### config.mk
export PLATFORM = ihp-sg13g2
export DESIGN_NAME = signed_divider
export DESIGN_NICKNAME = d
export VERILOG_FILES = /design/src/rtl/signed_divider.sv
export SDC_FILE = /design/constraint.sdc
export NUM_CORES = 1
export LEC_CHECK = 0
export BUFFER_PORTS_ARGS = -buffer_cell sg13g2_buf_2
export CAP_MARGIN = 0
export CORE_UTILIZATION = 44
export DETAILED_ROUTE_END_ITERATION = 7
export GPL_TIMING_DRIVEN = 0
export HOLD_SLACK_MARGIN = 0.12
export SYNTH_ARGS = -nofsm -noshare
export SYNTH_HDL_FRONTEND = slang
export SYNTH_SLANG_ARGS = --single-unit
### constraint.sdc
create_clock -name clk -period 3.3 [get_ports clk]
set_input_delay 0.66 -clock clk [delete_from_list [all_inputs] [get_ports clk]]
set_output_delay 0.66 -clock clk [all_outputs]
set_load 0.01 [all_outputs]
### src/rtl/signed_divider.sv
`default_nettype none
// ============================================================================
//  Module   : signed_divider
//  Purpose  : Iterative restoring signed divider producing quotient (lo) and
//             remainder (hi) with a fixed 33-cycle latency and a done pulse.
//  Revision : 1.0 - initial release
// ============================================================================
module signed_divider #(
    parameter int WIDTH = 32
) (
    input  logic             clk,
    input  logic             reset,
    input  logic             start,
    input  logic [WIDTH-1:0] dividend,
    input  logic [WIDTH-1:0] divisor,
    output logic             busy,
    output logic             done,
    output logic             div_zero,
    output logic [WIDTH-1:0] hi,
    output logic [WIDTH-1:0] lo
);

    localparam int c_cnt_w = $clog2(WIDTH) + 1;

    localparam logic [1:0] c_idle = 2'd0;
    localparam logic [1:0] c_calc = 2'd1;
    localparam logic [1:0] c_fix  = 2'd2;

    localparam logic [c_cnt_w-1:0] c_last_step = c_cnt_w'(WIDTH - 1);

    logic [1:0]         r_state;
    logic [1:0]         w_next_state;
    logic [c_cnt_w-1:0] r_count;
    logic [WIDTH-1:0]   r_q;
    logic [WIDTH-1:0]   r_rem;
    logic [WIDTH-1:0]   r_mag;
    logic               r_sign_q;
    logic               r_sign_r;
    logic               r_done;
    logic               r_div_zero;
    logic [WIDTH-1:0]   r_hi;
    logic [WIDTH-1:0]   r_lo;

    logic               w_divisor_zero;
    logic               w_accept;
    logic               w_zero_req;
    logic               w_step;
    logic               w_finish;
    logic [WIDTH-1:0]   w_dvd_mag;
    logic [WIDTH-1:0]   w_dvs_mag;
    logic [WIDTH:0]     w_rem_shifted;
    logic [WIDTH:0]     w_trial;

    assign w_divisor_zero = (divisor == '0);

    // Magnitudes are unsigned, so the most negative value maps onto 2^(WIDTH-1).
    assign w_dvd_mag = dividend[WIDTH-1] ? (~dividend + 1'b1) : dividend;
    assign w_dvs_mag = divisor[WIDTH-1]  ? (~divisor  + 1'b1) : divisor;

    assign w_rem_shifted = {r_rem, r_q[WIDTH-1]};
    assign w_trial       = w_rem_shifted - {1'b0, r_mag};

    // ------------------------------------------------------------------
    // State register
    // ------------------------------------------------------------------
    always_ff @(posedge clk) begin
        if (reset) begin
            r_state <= c_idle;
        end else begin
            r_state <= w_next_state;
        end
    end

    // ------------------------------------------------------------------
    // Next-state logic
    // ------------------------------------------------------------------
    always_comb begin
        w_next_state = r_state;
        case (r_state)
            c_idle: begin
                if (start && !w_divisor_zero) begin
                    w_next_state = c_calc;
                end
            end
            c_calc: begin
                if (r_count == c_last_step) begin
                    w_next_state = c_fix;
                end
            end
            c_fix: begin
                w_next_state = c_idle;
            end
            default: begin
                w_next_state = c_idle;
            end
        endcase
    end

    // ------------------------------------------------------------------
    // Output / control decode
    // ------------------------------------------------------------------
    always_comb begin
        busy       = 1'b0;
        w_accept   = 1'b0;
        w_zero_req = 1'b0;
        w_step     = 1'b0;
        w_finish   = 1'b0;
        case (r_state)
            c_idle: begin
                w_accept   = start && !w_divisor_zero;
                w_zero_req = start &&  w_divisor_zero;
            end
            c_calc: begin
                busy   = 1'b1;
                w_step = 1'b1;
            end
            c_fix: begin
                busy     = 1'b1;
                w_finish = 1'b1;
            end
            default: begin
                busy = 1'b0;
            end
        endcase
    end

    // ------------------------------------------------------------------
    // Datapath and result registers
    // ------------------------------------------------------------------
    always_ff @(posedge clk) begin
        if (reset) begin
            r_count    <= '0;
            r_q        <= '0;
            r_rem      <= '0;
            r_mag      <= '0;
            r_sign_q   <= 1'b0;
            r_sign_r   <= 1'b0;
            r_done     <= 1'b0;
            r_div_zero <= 1'b0;
            r_hi       <= '0;
            r_lo       <= '0;
        end else begin
            r_done     <= 1'b0;
            r_div_zero <= 1'b0;

            if (w_accept) begin
                r_q      <= w_dvd_mag;
                r_mag    <= w_dvs_mag;
                r_rem    <= '0;
                r_sign_q <= dividend[WIDTH-1] ^ divisor[WIDTH-1];
                r_sign_r <= dividend[WIDTH-1];
                r_count  <= '0;
            end

            if (w_zero_req) begin
                r_done     <= 1'b1;
                r_div_zero <= 1'b1;
            end

            if (w_step) begin
                // Restoring step: keep the trial remainder only when it did not go negative.
                if (!w_trial[WIDTH]) begin
                    r_rem <= w_trial[WIDTH-1:0];
                end else begin
                    r_rem <= w_rem_shifted[WIDTH-1:0];
                end
                r_q     <= {r_q[WIDTH-2:0], ~w_trial[WIDTH]};
                r_count <= r_count + 1'b1;
            end

            if (w_finish) begin
                r_lo   <= r_sign_q ? (~r_q   + 1'b1) : r_q;
                r_hi   <= r_sign_r ? (~r_rem + 1'b1) : r_rem;
                r_done <= 1'b1;
            end
        end
    end

    assign done     = r_done;
    assign div_zero = r_div_zero;
    assign hi       = r_hi;
    assign lo       = r_lo;

endmodule
`default_nettype wire

# After elaboration in Yosys (flattened, before gate mapping)
# Index checks and enable logic that the tools add are counted.
# classes
n_addsub	6
n_eq_ne	5
muxes	21
n_bitwise	6
n_reduce_logical	8
# op_table
cell	count
32-bit two-way mux	9
32-bit by 1-bit adder with 32-bit output, second input constant	4
32-bit NOT	4
33-bit by 32-bit subtractor with 33-bit output	1
32-bit zero test	1
6-bit two-way mux	2
1-bit two-way mux	7
6-bit by 1-bit adder with 6-bit output, second input constant	1
6-bit by 5-bit == test with 1-bit output, second input constant	1
2-bit two-way mux	2
2-bit inequality test, second input constant	2
2-bit one-hot mux with 2 select lines	1
2-bit by 1-bit == test with 1-bit output, second input constant	1
2-bit == test, second input constant	1
1-bit logical AND	2
2-bit zero test	1
2-bit AND reduction	1
2-bit nonzero test	1
2-bit OR reduction	1
1-bit zero test	1
1-bit NOT	1
1-bit XOR	1
# word_totals
reg_bits	172
output_inout_bits	67
elab_cells	57

# Longest topological paths before layout
# Gate-level depths: netlist of the first run.
# logic_depth
depth_word	6
depth_mapped	18

# Worst setup path before layout of the first run
# Ideal clock, no wire load.
# synth_path
path_type	input port to flip-flop
start	input dividend[0]
end	register r_q[30]
arrival_time_ns	2.508
required_ns	3.176
slack_ns	0.668
path_stages	14
cell_sequence	or4_1 > buf_4 > nor4_2 > nand4_1 > or3_1 > buf_4 > or4_1 > buf_4 > or3_2 > or3_2 > o21ai_1 > xnor2_1 > nand2_2 > a21oi_2
# synth_between
elab_chain_len	5
# synth_lines
item	line_no	source
from (decl)	14	input logic [WIDTH-1:0] dividend,
32-bit NOT	57	assign w_dvd_mag = dividend[WIDTH-1] ? (~dividend + 1'b1) : dividend;
32-bit by 1-bit adder with 32-bit output	57	
32-bit two-way mux	57	
32-bit two-way mux	146	if (w_accept) begin
32-bit two-way mux	160	if (w_step) begin
to (signal assigned)	147	r_q <= w_dvd_mag;
to (signal assigned)	167	r_q <= {r_q[WIDTH-2:0], ~w_trial[WIDTH]};
to (decl)	34	logic [WIDTH-1:0] r_q;
# No other way between the ends. The select of a mux whose other input is x is not followed.
# A chain may end at the register's enable or synchronous reset.

# Final worst setup path of the first run
# layout_path
start	input divisor[0]
end	register r_mag[24]
# layout_between
elab_chain_len	4
# layout_lines
item	line_no	source
from (decl)	15	input logic [WIDTH-1:0] divisor,
parallel branches: the longest is 4 deep, another holds 32-bit by 1-bit adder with 32-bit output	n/a	
to (signal assigned)	148	r_mag <= w_dvs_mag;
to (decl)	36	logic [WIDTH-1:0] r_mag;
# Parallel ways; which one is timed is not known.

==> results.tsv, run 1 <==
metric	value	unit
post-cts-setup-buffers	0	
ant_nets	0	
routed_wl	59800	µm
drc	0	
rsz0062_at_grt	false	
yosysWarningCount	1	
syn_inst	1644	
drt_first_iter_violations	833	
routedWlPerCell	28.5	µm
antenna_found_initial	0	
initial_core_util	44.5	%
routed_via_density	6.01	
worstMarginPinSlew	0.499	ns
min_path_type	register to register	
finalHoldViolCount	0	
start_kind	input pin	
row_count	59	
fin_crit_sh	90.7	%
portBuffers	130	
p_leak	1570	nW
violations	fanout limit	
antenna_cells	0	
gp_congestion	0.530	
htreeDepth	5	
groute.usage.overall	11.5	%
synth-seq-area-share	37.7	%
vias	12595	
place_inst	2036	
clockBufferDepth	3	
clk_pin_slew	0.03	ns
core	0.0502	mm²
grt_pass1_vias	12444	
ir_worst_vdd	4.72	mV
root_buffer	buf_8	
clk_latency	0.38	ns
mappedNetlistArea	0.0224	mm²
status	complete, but fails checks	
min_period	2.99	ns
hold_ws	0.289	ns
die_h	260	µm
arrival	3.23	ns
criticalPathCategory	input pin to register	
instances_no_fill	2097	
numCtsBuffers	49	
nNetsFinal	2154	
ctsHoldBuffers	0	
max_freq	334	MHz
grt_pass1_wl	89600	µm
grt_max_degree	17	
maxCapViolCount	0	
fin_worst_skew	0.00544	ns
dieArea	0.0678	mm²
fin_tns_setup	0	ns
r2r_start	r_q[31]	
dpl.hpwl	48300	µm
relSlewSlack	80.1	%
slew_viol_final	0	
power_density	216	mW/mm²
area_growth	20.8	%
cp-end-kind	register	
ys_ff_latch	172	
r2r_slack	0.38	ns
whs_endpoint	hi[19]	
drv_fanout	1	
path_max_fanout	8	
drt_pass1_iterations	4	
cts_tree	done	
pin_count	134	
syn_avg_cell_area	13.6	µm²
min_path_cells	2	
hp-start	hi[19]	
drive_gt1_share	11.9	%
critPathRequiredTime	3.54	ns
die_w	260	µm
ff2ff_path_depth	20	
ys_types	42	
setup_viol	0	
nWellTaps	0	
grt_overflow	0	
rr_endpoint	r_rem[27]	
cts.sinks	172	
[metrics by stage]
stage	utilization, %	area, µm²	total power (W)	setup slack (ns)
after floorplan	-	23600	0.00343	0.668
after global placement	49.3	24800	0.00362	0.193
after detailed placement	50.7	25400	0.00366	-0.168
after CTS	53.8	27000	0.00585	0.212
after global routing	53.8	27000	0.00603	0.121
final	53.8	27000	0.00584	0.308
[flip-flops by register name (all words and copies together) (netlist names)]
register / count
r_rem: 32
done: 1
r_count: 6
r_mag: 32
div_zero: 1
r_sign_r: 1
lo: 32
r_sign_q: 1
hi: 32
r_q: 32
r_state: 2
[cells in the final DEF, fill, tap and decap left out, drive strengths merged, types with 15 or more instances in the layout]
master / synthesis / layout
nand2b: 67 / 67
nor4: 17 / 17
or2: 24 / 24
nor2: 189 / 189
and2: 18 / 18
nand2: 210 / 210
xor2: 43 / 43
tiehi: 1 / 172
buf: 160 / 430
or4: 18 / 18
xnor2: 126 / 126
dfrbpq: 172 / 172
nor2b: 45 / 45
a22oi: 30 / 30
or3: 15 / 15
o21ai: 128 / 128
a21o: 20 / 20
inv: 46 / 58
nand4: 36 / 36
nand3: 41 / 41
a21oi: 120 / 120
nor3: 85 / 85
[metal layers]
layer   GRT usage, %  part of all wire [%]  vias up  wire length [µm]
Metal1             -                     -     6354                 -
Metal2          29.3                    52     5777             30800
Metal3          17.3                    42      462             25200
Metal4         0.852                   6.4        2              3800
Metal5             0                0.0033        -                 2
[synthesized netlist by cell type, drive strengths merged]
cell type | n | area [µm²]
and4 | 3 | 43.5
nand4 | 36 | 392
a21oi | 120 | 1100
and2 | 18 | 163
o21ai | 128 | 1160
a221oi | 14 | 203
dfrbpq | 172 | 8430
nand3b | 7 | 88.9
nor2 | 189 | 1380
mux2 | 3 | 56.2
nor2b | 45 | 412
nand2b | 67 | 613
a21o | 20 | 254
tiehi | 1 | 7.26
nand2 | 210 | 1530
or2 | 24 | 225
xor2 | 43 | 624
and3 | 6 | 76.2
nor4 | 17 | 250
nand3 | 41 | 372
a22oi | 30 | 325
buf | 160 | 1340
or4 | 18 | 263
or3 | 15 | 196
inv | 46 | 252
nor3 | 85 | 778
xnor2 | 126 | 1830
[worst max-delay path: stages]
cell      delay [ns]
buf_2           0.09
nor4_2          0.27
nand4_1         0.26
nor4_2          0.17
nand3b_1        0.12
buf_2           0.12
or4_1           0.21
buf_2           0.16
inv_2           0.06
a21o_1          0.10
buf_2           0.11
buf_2           0.13
buf_2           0.17
buf_2           0.15
buf_1           0.25
nor2_1          0.09
nor3_1          0.09
[cells by family (layout without fill, tap and decap cells)]
kind of cell           Yosys count  in the layout  synth area share [%]
AO/OA/AOI/OAI                  312            312                  13.6
XOR/XNOR                       169            169                  11.0
buffers and inverters          206            488                  7.10
flip-flops                     172            172                  37.7
multiplexers                     3              3                 0.252
other                            1            172                0.0325
AND/OR/NAND/NOR                781            781                  30.3
[area by class of cell]
class                           instances  area (µm²)
Buffer                                160        1340
Clock buffer                           49        1500
Clock inverter                         12        65.3
Fill cell                            2949       23200
Inverter                               46         252
Multi-Input combinational cell       1265       12300
Sequential cell                       172        8430
Tie cell                              172        1250
Timing Repair Buffer                  221        1840
[worst max-delay path by stage]
stage / from / end / slack (ns) / cells past startpoint
after global placement: divisor[0] / r_mag[28] / 0.19 / 15
final: divisor[0] / r_mag[24] / 0.31 / 17
after global routing: divisor[0] / r_mag[24] / 0.12 / 17
after floorplan: dividend[0] / r_q[30] / 0.67 / 14
after detailed placement: divisor[0] / r_mag[21] / -0.17 / 17
after CTS: divisor[0] / r_mag[24] / 0.21 / 17
[report_power, final]
group / switching [W] / total [W] / internal (W)
clock network: 0.000738 / 0.00219 / 0.00145
logic: 0.000444 / 0.000711 / 0.000267
registers: 0.0000354 / 0.00294 / 0.00291
total: 0.00122 / 0.00584 / 0.00462
[repair_timing]
item | in CTS | in global routing
resized for setup | 0 | 1
endpoints found under the hold margin | 0 | 0
endpoints found under the setup margin | 0 | 1
No activity file was read; power rests on OpenSTA's default activity.
==> inputs of run 2 (changes only) <==
--- a/config.mk
+++ b/config.mk
@@ -7,10 +7,12 @@
 export LEC_CHECK = 0
 export BUFFER_PORTS_ARGS = -buffer_cell sg13g2_buf_2
 export CAP_MARGIN = 0
-export CORE_UTILIZATION = 44
+export CORE_MARGIN = 20
+export CORE_UTILIZATION = 51
 export DETAILED_ROUTE_END_ITERATION = 7
 export GPL_TIMING_DRIVEN = 0
 export HOLD_SLACK_MARGIN = 0.12
+export PLACE_DENSITY = 0.71
 export SYNTH_ARGS = -nofsm -noshare
 export SYNTH_HDL_FRONTEND = slang
 export SYNTH_SLANG_ARGS = --single-unit
==> run 2 against run 1 <==
The run still ends with fanout limit unresolved. Die area decreased by 8.3%. Sequential power about the same. Clock power about the same. Count of clock-buffer cells in the layout unchanged. Critical endpoint is now r_mag[1].
==> results.tsv, run 2 (same netlist as run 1, synthesis figures left out) <==
metric	value	unit	change
hold_ws	0.289	ns	about the same
path_max_fanout	8		unchanged
fin_crit_sh	90.4	%	was 90.7%
maxCapViolCount	0		unchanged
fin_area	0.0270	mm²	about the same
arrival	3.22	ns	was 3.23 ns
die_h	249	µm	was 260 µm
antenna_found_initial	0		unchanged
criticalPathCategory	input pin to register		unchanged
fin_worst_skew	0.0107	ns	was 0.00544 ns
cp-end-kind	register		unchanged
ant_nets	0		unchanged
cp-startpoint	divisor[0]		unchanged
drt_first_iter_violations	783		was 833
nNetsFinal	2155		was 2,154
drt_pass1_iterations	4		unchanged
min_period	2.98	ns	was 2.99 ns
ctsHoldBuffers	0		unchanged
cts_tree	done		unchanged
worstMarginPinSlew	0.500	ns	was 0.499 ns
initial_core_util	52.4	%	was 44.5%
clk_latency	0.38	ns	about the same
power_density	216	mW/mm²	about the same
status	complete, but fails checks		unchanged
crit_slowest_cell	buf_1		was nor4_2
portBuffers	130		unchanged
area_growth	20.9	%	was 20.8%
post-cts-setup-buffers	0		unchanged
groute.usage.overall	12.5	%	was 11.5%
setup_ws	0.317	ns	was 0.308 ns
routed_wl	58900	µm	was 59,800 µm
path_depth	18		was 17
drc	0		unchanged
vias	12730		was 12,595
crit_chain	buf_2, nor4_2, nand4_1, buf_4, nor4_2, nand3b_1, buf_2, or4_1, buf_2, inv_2, a21o_1, buf_2, buf_2, buf_1, buf_2, buf_1, nor2_1, nor3_1		was buf_2, nor4_2, nand4_1, nor4_2, nand3b_1, buf_2, or4_1, buf_2, inv_2, a21o_1, buf_2, buf_2, buf_2, buf_2, buf_1, nor2_1, nor3_1
p_leak	1100	nW	was 1570 nW
multi_input_area	0.0123	mm²	unchanged
routedWlPerCell	28.1	µm	was 28.5 µm
nWellTaps	0		unchanged
fill_cells	2343		was 2,949
crit_family	buffers and inverters		unchanged
path_common_cell	buf_2		unchanged
start_kind	input pin		unchanged
dieArea	0.0622	mm²	was 0.0678 mm²
drive_gt1_share	11.9	%	about the same
slowest_delay	0.29	ns	was 0.27 ns
core	0.0426	mm²	was 0.0502 mm²
r2r_slack	0.43	ns	was 0.38 ns
routed_via_density	6.07		was 6.01
gp_congestion	0.507		was 0.530
clk_pin_slew	0.03	ns	about the same
relSlewSlack	80.1	%	about the same
numCtsBuffers	49		unchanged
antenna_cells	0		unchanged
cts.sinks	172		unchanged
r2r_start	r_q[31]		unchanged
grt_pass1_vias	12185		was 12,444
setup_viol	0		unchanged
endpoint	r_mag[1]		was r_mag[24]
row_count	54		was 59
placedInstanceArea	0.0254	mm²	unchanged
finalHoldViolCount	0		unchanged
final_common_cell	nand2_1		unchanged
ff2ff_path_depth	20		unchanged
min_path_type	register to register		unchanged
root_buffer	buf_8		unchanged
place_ws	-0.215	ns	was -0.168 ns
max_freq	335	MHz	was 334 MHz
drv_fanout	1		unchanged
ir_worst_vdd	5.68	mV	was 4.72 mV
htreeDepth	5		unchanged
slew_viol_final	0		unchanged
path_buf_inv	10		was 9
grt_max_degree	17		unchanged
dpl.hpwl	47200	µm	was 48,300 µm
grt_overflow	0		unchanged
rsz0062_at_grt	false		unchanged
clockBufferDepth	3		unchanged
die_w	249	µm	was 260 µm
cts_resized	0		unchanged
violations	fanout limit		unchanged
pin_count	134		unchanged
critPathRequiredTime	3.54	ns	about the same
grt_pass1_wl	87800	µm	was 89,600 µm
rr_endpoint	r_rem[27]		unchanged
final_cell_mix	nand2_1 (209), buf_1 (204), nor2_1 (188)		was nand2_1 (209), buf_1 (203), nor2_1 (188)
regArea	0.00843	mm²	unchanged
p_total	0.00584	W	about the same
## run 2: changes by cell type in the layout (fill, tap and decap cells not counted), sizes merged
| cell | delta |
|---|---|
| buf | +1 |
## run 2: layer usage
metal / vias to the layer above / wire, µm / global-route usage [%] / part of all wire, %
Metal3: 491 / 24400 / 18.5 / 41
Metal5: - / 147 / 0 / 0.25
Metal2: 5874 / 30400 / 32.6 / 52
Metal4: 11 / 3960 / 0.409 / 6.7
Metal1: 6354 / - / - / -
## run 2: through the flow
stage / cells / TNS [ns] / util [%]
2_1_floorplan: 1815 / 0 / -
3_3_place_gp: 1945 / 0 / 58.1
3_5_place_dp: 2036 / -5.14 / 59.7
4_1_cts: 2097 / 0 / 63.4
5_1_grt: 2098 / 0 / 63.4
6_report: 2098 / 0 / 63.4
## run 2: area by class of cell
| cell class | instances | area share [%] |
|---|---|---|
| tie cells | 172 | 4.62 |
| flip-flops and latches | 172 | 31.2 |
| multi-input cells | 1265 | 45.6 |
| repair buffers | 222 | 6.86 |
| clock buffers | 49 | 5.57 |
| plain buffers | 160 | 4.94 |
| clock inverters | 12 | 0.242 |
| inverters | 46 | 0.934 |
## run 2: worst register-to-register path, stage delays in order, from the launching register on
cell and delay (ns):
dfrbpq_1 0.16, buf_2 0.11, nand2b_1 0.11, a21oi_2 0.11, o21ai_1 0.16, nor3_2 0.17, o21ai_1 0.10, buf_2 0.12
a221oi_1 0.17, buf_4 0.14, buf_1 0.18, o21ai_1 0.13, buf_2 0.13, a21o_1 0.12, buf_2 0.08, nand3_1 0.04
buf_2 0.13, buf_4 0.13, buf_1 0.22, or4_1 0.16, nand3_1 0.08
## run 2: how the worst min path moves through the flow
stage / from / to / slack, ns / depth (start not counted)
finish: hi[20] / hi[20] / 0.29 / 2
global route: hi[21] / hi[21] / 0.31 / 2
CTS: hi[20] / hi[20] / 0.29 / 2
detailed placement: hi[20] / hi[20] / 0.29 / 2
global placement: r_count[5] / r_state[1] / 0.28 / 1
floorplan: r_count[5] / r_state[1] / 0.27 / 1
## run 2: power breakdown
group / total, W / switching [W] / internal [W]
logic: 0.000709 / 0.000442 / 0.000267
registers: 0.00294 / 0.0000343 / 0.00291
clock network: 0.00219 / 0.000743 / 0.00145
==> inputs of run 3 (changes only) <==
--- a/config.mk
+++ b/config.mk
@@ -13,6 +13,7 @@
 export GPL_TIMING_DRIVEN = 0
 export HOLD_SLACK_MARGIN = 0.12
 export PLACE_DENSITY = 0.71
+export SETUP_SLACK_MARGIN = 0.4
 export SYNTH_ARGS = -nofsm -noshare
 export SYNTH_HDL_FRONTEND = slang
 export SYNTH_SLANG_ARGS = --single-unit
==> run 3 against run 2 <==
Critical endpoint is now r_rem[27]. Largest cell class unchanged. Sequential power barely moved. The flow still finishes with violations (fanout limit). Flip-flop and latch count unchanged. Clock power is essentially flat. Register-to-register slack improved by 0.14 ns. Final area up 0.24%. Cell count hardly changed. Non-clock buffer count is 2 higher. Via count shrank 0.12%. Worst setup slack improved by 0.25 ns. First-iteration DRC count down 0.77%.
==> results.tsv, run 3 (same netlist as run 1, synthesis figures left out) <==
metric	value	unit	change
status	complete, but fails checks		unchanged
violations	fanout limit		unchanged
groute.usage.overall	12.5	%	about the same
multi_input_area	0.0123	mm²	unchanged
drive_gt1_share	12.8	%	was 11.9%
wl_metal3	24400	µm	about the same
p_leak	1100	nW	about the same
wl_metal2	30200	µm	was 30,400 µm
drv_fanout	1		unchanged
numCtsBuffers	49		unchanged
initial_core_util	52.4	%	unchanged
routedWlPerCell	28.1	µm	about the same
worstMarginPinSlew	0.533	ns	was 0.500 ns
grt_pass1_wl	87800	µm	about the same
grt_max_degree	17		unchanged
setup_ws	0.567	ns	was 0.317 ns
nNetsFinal	2157		was 2,155
dieArea	0.0622	mm²	unchanged
fin_crit_sh	82.8	%	was 90.4%
area_growth	21.2	%	was 20.9%
portBuffers	130		unchanged
rsz0062_at_grt	true		was false
rr_endpoint	r_rem[27]		unchanged
ant_nets	0		unchanged
min_path_type	register to register		unchanged
wl_metal4	4340	µm	was 3960 µm
die_w	249	µm	unchanged
antenna_cells	0		unchanged
min_period	2.73	ns	was 2.98 ns
clockBufferDepth	3		unchanged
grt_overflow	0		unchanged
htreeDepth	5		unchanged
slew_viol_final	0		unchanged
p_switching	0.00122	W	about the same
cp-end-kind	register		unchanged
p_clk_share	37.5	%	about the same
critPathRequiredTime	3.55	ns	was 3.54 ns
ir_worst_vdd	5.11	mV	was 5.68 mV
nWellTaps	0		unchanged
ff2ff_path_depth	20		unchanged
final_cell_mix	nand2_1 (209), buf_1 (188), nor2_1 (188)		was nand2_1 (209), buf_1 (204), nor2_1 (188)
r2r_slack	0.57	ns	was 0.43 ns
root_buffer	buf_8		unchanged
finalHoldViolCount	0		unchanged
regArea	0.00843	mm²	unchanged
dpl.hpwl	47200	µm	unchanged
antenna_found_initial	0		unchanged
ctsHoldBuffers	0		unchanged
routed_wl	59000	µm	was 58,900 µm
final_common_cell	nand2_1		unchanged
core	0.0426	mm²	unchanged
routed_via_density	6.05		was 6.07
path_max_fanout	8		unchanged
clk_pin_slew	0.03	ns	about the same
cp-startpoint	r_rem[11]		was divisor[0]
maxCapViolCount	0		unchanged
clk_latency	0.38	ns	about the same
pin_count	134		unchanged
cts_tree	done		unchanged
fin_worst_skew	0.0106	ns	was 0.0107 ns
fill_cells	2339		was 2,343
max_freq	366	MHz	was 335 MHz
place_ws	-0.215	ns	unchanged
r2r_start	r_rem[11]		was r_q[31]
start_kind	register		was input pin
endpoint	r_rem[27]		was r_mag[1]
gp_congestion	0.507		unchanged
grt_pass1_vias	12192		was 12,185
intPower	0.00463	W	was 0.00462 W
criticalPathCategory	register to register		was input pin to register
row_count	54		unchanged
die_h	249	µm	unchanged
power_density	216	mW/mm²	about the same
seq_power_share	50.3	%	about the same
setup_viol	0		unchanged
drt_pass1_iterations	5		was 4
fin_util	63.5	%	was 63.4%
relSlewSlack	78.8	%	was 80.1%
drc	0		unchanged
sw_frac_of_total	20.9	%	about the same
pwr-share-comb	12.2	%	was 12.1%
arrival	2.99	ns	was 3.22 ns
drt_first_iter_violations	777		was 783
cts.sinks	172		unchanged
vias	12715		was 12,730
==> run 3: power groups by stage <==
| stage | Sequential (W) | Clock, W | Combinational (W) |
|---|---|---|---|
| detailed placement | 0.00296 | 0 | 0.000690 |
| global route | 0.00294 | 0.00230 | 0.000782 |
| CTS | 0.00294 | 0.00220 | 0.000695 |
| finish | 0.00294 | 0.00220 | 0.000713 |
| global placement | 0.00296 | 0 | 0.000644 |
| floorplan | 0.00295 | 0 | 0.000473 |
==> run 3: what timing repair did <==
action | CTS | global route
setup buffers | 1 | 2
endpoints found under the setup margin | 46 | 62
hold endpoints to repair | 0 | 0
pin swaps | 1 | 2
resized for setup | 2 | 19
==> run 3: per-stage QoR <==
stage          area, µm²  hold WS (ns)  setup TNS [ns]  total power (W)  cells
2_1_floorplan      23600         0.267               0          0.00343   1815
3_3_place_gp       24800         0.279               0          0.00361   1945
3_5_place_dp       25400         0.286           -5.14          0.00365   2036
4_1_cts            27000         0.294               0          0.00584   2098
5_1_grt            27100         0.306               0          0.00602   2100
6_report           27100         0.289               0          0.00585   2100
==> run 3: area by class of cell <==
| type | instances | share of cell area (%) |
|---|---|---|
| flip-flops and latches | 172 | 31.1 |
| inverters | 46 | 0.931 |
| multi-input cells | 1265 | 45.5 |
| repair buffers | 224 | 7.06 |
| plain buffers | 160 | 4.96 |
| tie cells | 172 | 4.61 |
| clock inverters | 12 | 0.241 |
| clock buffers | 49 | 5.55 |
==> run 3: metal layers <==
| layer | track usage (%) | vias up | part of all wire [%] |
|---|---|---|---|
| Metal1 | - | 6361 | - |
| Metal3 | 18.5 | 521 | 41 |
| Metal2 | 32.6 | 5825 | 51 |
| Metal4 | 0.416 | 8 | 7.3 |
| Metal5 | 0 | - | 0.10 |
==> run 3: worst min-delay path by stage <==
stage / from / to / slack [ns] / cells past startpoint
floorplan: r_count[5] / r_state[1] / 0.27 / 1
global placement: r_count[5] / r_state[1] / 0.28 / 1
detailed placement: hi[20] / hi[20] / 0.29 / 2
CTS: hi[20] / hi[20] / 0.29 / 2
global route: hi[21] / hi[21] / 0.31 / 2
finish: hi[20] / hi[20] / 0.29 / 2
==> run 3: worst max-delay path: stages (launching register included) <==
cell,delay [ns]
dfrbpq_1,0.17
buf_2,0.08
buf_1,0.17
nand2b_1,0.11
buf_1,0.16
o21ai_1,0.12
a221oi_1,0.18
a21o_1,0.12
a221oi_1,0.09
buf_4,0.10
buf_2,0.13
o21ai_1,0.14
buf_2,0.15
a21o_1,0.09
buf_2,0.08
nand3_1,0.08
buf_2,0.14
buf_4,0.10
buf_2,0.14
or4_1,0.22
nand3_1,0.05
